`src/rtl/spiker_adapter_pkg.sv`:
```
// Shared types and helpers for the spiker adapter
// (input unpack path and result write-back path).
package spiker_adapter_pkg;

  typedef enum logic [1:0] {
    IDLE,
    WRITE,
    DONE
  } writer_state_t;

  function automatic int spiker_n_words(
    input int n_spikes,
    input int width
  );
    return (n_spikes + width - 1) / width;
  endfunction

endpackage

```
`src/rtl/spiker_word_popcount.sv`:
```
// Combinational count of set bits in one word.
// Used by the result writer when SPIKER_RESULT_WRITER_POPCOUNT_EN is set.
module spiker_word_popcount #(
  parameter int WIDTH = 32,
  localparam int CW = $clog2(WIDTH + 1)
) (
  input  logic [WIDTH-1:0] word,
  output logic [CW-1:0]    ones
);

  always_comb begin
    ones = '0;
    for (int b = 0; b < WIDTH; b++) begin
      ones = ones + CW'(word[b]);
    end
  end

endmodule

```
`src/rtl/spiker_result_writer.sv`:
```
// Packs one spike result vector into words and writes them in order.
// Define SPIKER_RESULT_WRITER_POPCOUNT_EN to enable spike_count_o.
module spiker_result_writer
  import spiker_adapter_pkg::*;
#(
  parameter int WIDTH    = 32,
  parameter int N_SPIKES = 784,
  localparam int N_WORDS = spiker_n_words(N_SPIKES, WIDTH),
  localparam int IDX_W   = (N_WORDS > 1) ? $clog2(N_WORDS) : 1,
  localparam int CNT_W   = $clog2(N_SPIKES + 1)
) (
  input  logic                clk_i,
  input  logic                rst_i,
  input  logic                spikes_valid_i,
  output logic                spikes_ready_o,
  input  logic [N_SPIKES-1:0] spikes_i,
  output logic                wr_valid_o,
  input  logic                wr_ready_i,
  output logic [IDX_W-1:0]    wr_idx_o,
  output logic [WIDTH-1:0]    wr_data_o,
  output logic                busy_o,
  output logic                done_o,
  output logic [CNT_W-1:0]    spike_count_o
);

  writer_state_t state;
  writer_state_t state_nx;

  logic [IDX_W-1:0]                idx;
  logic [N_WORDS-1:0][WIDTH-1:0]   buffer;
  logic [N_WORDS*WIDTH-1:0]        padded;
  logic                            last;

  assign last = (idx == IDX_W'(N_WORDS - 1));

  always_comb begin
    padded = '0;
    padded[N_SPIKES-1:0] = spikes_i;
  end

  always_comb begin
    state_nx = state;
    unique case (state)
      IDLE:    if (spikes_valid_i) state_nx = WRITE;
      WRITE:   if (wr_ready_i && last) state_nx = DONE;
      DONE:    state_nx = IDLE;
      default: state_nx = IDLE;
    endcase
  end

  always_ff @(posedge clk_i) begin
    if (rst_i) begin
      state  <= IDLE;
      idx    <= '0;
      buffer <= '0;
    end else begin
      state <= state_nx;
      unique case (state)
        IDLE: begin
          if (spikes_valid_i) begin
            buffer <= padded;
            idx    <= '0;
          end
        end
        WRITE: begin
          if (wr_ready_i && !last) idx <= idx + 1'b1;
        end
        DONE:    idx <= '0;
        default: idx <= '0;
      endcase
    end
  end

  // Outputs are decoded purely from registered state and idx.
  assign spikes_ready_o = (state == IDLE);
  assign wr_valid_o     = (state == WRITE);
  assign busy_o         = (state != IDLE);
  assign done_o         = (state == DONE);
  assign wr_idx_o       = idx;
  assign wr_data_o      = (state == WRITE) ? buffer[idx] : '0;

`ifdef SPIKER_RESULT_WRITER_POPCOUNT_EN
  localparam int PC_W = $clog2(WIDTH + 1);

  logic [PC_W-1:0]  ones;
  logic [CNT_W-1:0] count;

  spiker_word_popcount #(
    .WIDTH(WIDTH)
  ) u_popcount (
    .word(wr_data_o),
    .ones(ones)
  );

  always_ff @(posedge clk_i) begin
    if (rst_i) begin
      count <= '0;
    end else if (state == IDLE && spikes_valid_i) begin
      count <= '0;
    end else if (state == WRITE && wr_ready_i) begin
      count <= count + CNT_W'(ones);
    end
  end

  assign spike_count_o = count;
`else
  assign spike_count_o = '0;
`endif

endmodule

```
`config.mk`:
```
export PLATFORM = asap7
export DESIGN_NAME = spiker_result_writer
export DESIGN_NICKNAME = d
export VERILOG_FILES = /design/src/rtl/spiker_adapter_pkg.sv /design/src/rtl/spiker_word_popcount.sv /design/src/rtl/spiker_result_writer.sv
export SDC_FILE = /design/constraint.sdc
export NUM_CORES = 2
export LEC_CHECK = 0
export BUFFER_PORTS_ARGS = -buffer_cell BUFx4_ASAP7_75t_R
export CAP_MARGIN = 20
export CELL_PAD_IN_SITES_DETAIL_PLACEMENT = 1
export CELL_PAD_IN_SITES_GLOBAL_PLACEMENT = 1
export CORE_ASPECT_RATIO = 1.25
export CORE_MARGIN = 1.2
export CORE_UTILIZATION = 48
export CORNER = WC
export CTS_BUF_LIST = BUFx16f_ASAP7_75t_R
export CTS_CLUSTER_DIAMETER = 5
export CTS_CLUSTER_SIZE = 20
export DETAILED_ROUTE_END_ITERATION = 7
export PLACE_DENSITY_LB_ADDON = 0.2
export SLEW_MARGIN = 20
export SYNTH_ARGS = -nofsm -noshare
export SYNTH_HDL_FRONTEND = slang
export SYNTH_SLANG_ARGS = --single-unit
```
`constraint.sdc`:
```
# times in ps, capacitances in fF
create_clock -name clk_i -period 830 [get_ports clk_i]
set_clock_uncertainty 5 [all_clocks]
set_input_delay 166 -clock clk_i [delete_from_list [all_inputs] [get_ports clk_i]]
set_output_delay 166 -clock clk_i [all_outputs]
set_load 1 [all_outputs]
```
==> results.toml <==
[power]
powerDensity_nw_per_um2 = 4210
leakage_nw = 9140
ir_drop_v = 0.00271
power_mw = 2.91

[yosys]
synth_simple_gate_area_frac = 0.150
synth_compound_area_frac = 0.298
netlist_instances = 4996
synth_flop_cell = "DFFHQNx1"
yosys.cell_count.top_type = "BUFx2"
syn-cell-area_sq_um = 606
yosysSeqAreaShare = 0.381
synth_fa_ha_area_frac = 0
synth.avg_cell_area_sq_um = 0.121
synth-seq-cells = 791
yosys_warnings = 1
synth_comb_area_leader = "compound AO/OA/AOI/OAI gates"
synth_top_area_frac = 0.381
synth_cell_types = 31
yosys-top-cells-count = "BUFx2, OA211x2, DFFHQNx1, NAND2x1, AO21x1"
async_flop_share = 0
synth_area_leaders = "DFFHQNx1, OA211x2, BUFx2"
synth_xor_area_frac = 0
yosys.area.top_type = "DFFHQNx1"

[critical_path]
cpPeakStageDelay_ps = 118
path_cells = "BUFx6f, BUFx12f, BUFx6f, AND2x2, AO21x1, AO222x2, AOI211x1, AO21x1, OA21x2, BUFx4"
cp_slowest_cell = "DFFHQNx3"
endpoint = "wr_data_o[1]"
r2r_cells = 7
r2r_slack_ps = 188
required_ps = 659
timing.rr.end = "buffer[594]$_SDFFE_PP0P_"
worst_setup_path_end_kind = "primary output"
critPathMaxFanout = 12
path_class = "flip-flop to primary output"
startpoint = "wr_idx_o[0]$_SDFFE_PP0P_"
critPathLaunchType = "flip-flop"
reg2reg_from = "state[1]$_SDFFE_PP0P_"
arrival_ps = 673

[timing]
max_freq_ghz = 1.18
final.setup.worst_slack_ps = -14.2
tightestPinTransition_ps = 266
setup_viol = 16
slew_viol_final = 0
finalCriticalPeriod_ps = 844
finalCritPeriodShare = 1.02
slew_headroom = 0.168
rsz0062_at_grt = "true"
hold_viol = 0

[status]
status = "finished with violations"
violations = "setup timing"

[route]
wl_um = 20600
vias = 45660
drt_pass1_iterations = 4
drc_errors = 0
antenna_left = 0
routed_via_density = 8.50
wl_per_cell_um = 3.84
drtIter0Drc = 1274

[final_layout]
fin_nets = 5690
regArea_sq_um = 231
area_growth_syn_to_layout_pct = 14.1
fillers = 8377
drive_gt1_frac = 0.493
antenna_cells = 0
stdcell_area_sq_um = 691
multi_input_area_sq_um = 272
instances_no_fill = 5371

[clocking]
htreeDepth = 3
cts_tree = "done"
numCtsBuffers = 119
holdBufCountCts = 0
clk_pin_slew_ps = 16
tritoncts_num_sinks = 791
ctsLongestPathBuffers = 3
cts-root-buf = "BUFx16f"
insertion_delay_ps = 136

[place]
dpl_cell_area_sq_um = 621
post-place-ws_ps = 75.4
io_buffers = 828
dp_cells = 5067
place_congestion = 0.603
hpwl_um = 14800

[grt]
grt_max_degree = 121
m4_usage = 0.0898
m3_usage = 0.316
grt_usage = 0.165
grt_pass1_wl_um = 28100
grt_overflow = 0
grt_pass1_vias = 40786
grt-busiest-layer = "M2"
grt_use_m2 = 0.365

[run]
drv_cap = 0

[floorplan]
start_util = 0.485
ios = 839
fp.dieW_um = 34.2
die_area_sq_um = 1440
core_sq_um = 1250
die_y_um = 42.1
num_rows = 146

[min_path]
hp-start = "rst_i"
hp-class = "input pin to flip-flop"
## where the power goes
part | leakage [nW] | switching [mW] | internal, mW | total [mW]
combinational | 5870 | 0.212 | 0.283 | 0.501
clock | 1040 | 0.494 | 0.871 | 1.37
sequential | 2230 | 0.0491 | 0.990 | 1.04
## through the flow
stage / utilization / hold WS (ps) / TNS, ps
after CTS: 0.550 / 50.4 / -286
after global routing: 0.553 / 55.5 / -412
after global placement: 0.497 / 117 / 0
final: 0.553 / 62.1 / -107
after detailed placement: 0.497 / 117 / 0
after floorplan: - / 110 / 0
## metal layers
layer  up-vias  wire length (um)  part of all wire
M1       16301                 -                 -
M2       25124              7040              0.34
M3        3599              9400              0.46
M4         622              3390              0.16
M5          14               777             0.038
M6           0                20           0.00097
M7           -                 0                 0
## registers in the layout, summed over array words and instances (netlist names)
signal,count
buffer,784
wr_idx_o,5
state,2
## cell usage in the layout (no fill, tap or decap), drive strengths merged
master and instances:
TIELO 10, AO21 486, AO222 15, AND4 1, NAND2 756, AO32 19
AOI211 15, AOI22 11, OA211 1047, AND3 3, OAI22 7, OR2 1
OA21 18, BUF 1140, INV 374, OR3 90, AO221 8, OR5 1
AOI21 5, NOR2 49, DFFHQN 791, CKINVDC 7, OAI21 18, AND2 130
OR4 3
## timing repair
item / 4_1_cts / 5_1_grt
pin swaps: 51 / 37
cloned: 33 / 2
setup endpoints to repair: 32 / 31
resized for setup: 201 / 29
setup buffers: 35 / 3
## worst max-delay path, delay by kind of cell, from the launching register on
kind	cells	cell delay, ps
AOI/OAI and AO/OA	5	223
and+or+nand+nor	1	34
DFF	1	118
buffers and inverters	4	152
## worst min path at each step
| stage | to | slack (ps) | cells past startpoint |
|---|---|---|---|
| after floorplan | wr_idx_o[4]$_SDFFE_PP0P_ | 110 | 2 |
| after global routing | state[0]$_SDFFE_PP0P_ | 55 | 2 |
| after detailed placement | buffer[192]$_SDFFE_PP0P_ | 117 | 2 |
| after global placement | buffer[588]$_SDFFE_PP0P_ | 117 | 2 |
| after CTS | state[0]$_SDFFE_PP0P_ | 50 | 2 |
| final | wr_idx_o[3]$_SDFFE_PP0P_ | 62 | 2 |
## cell families after synthesis
kind of cell / count (synthesis)
flops: 791
other cells: 1
simple gates: 1034
buf+inv: 1521
compound gates: 1649
## cell type report
cell class	count	share of cell area
clock buffers	129	0.0598
clock inverters	95	0.0133
inverters	286	0.0183
multi-input cells	2683	0.394
flip-flops and latches	791	0.334
well taps	366	0.0154
tie cells	10	0.000633
repair buffers	1011	0.165
No activity file was read; power rests on OpenSTA's default activity.
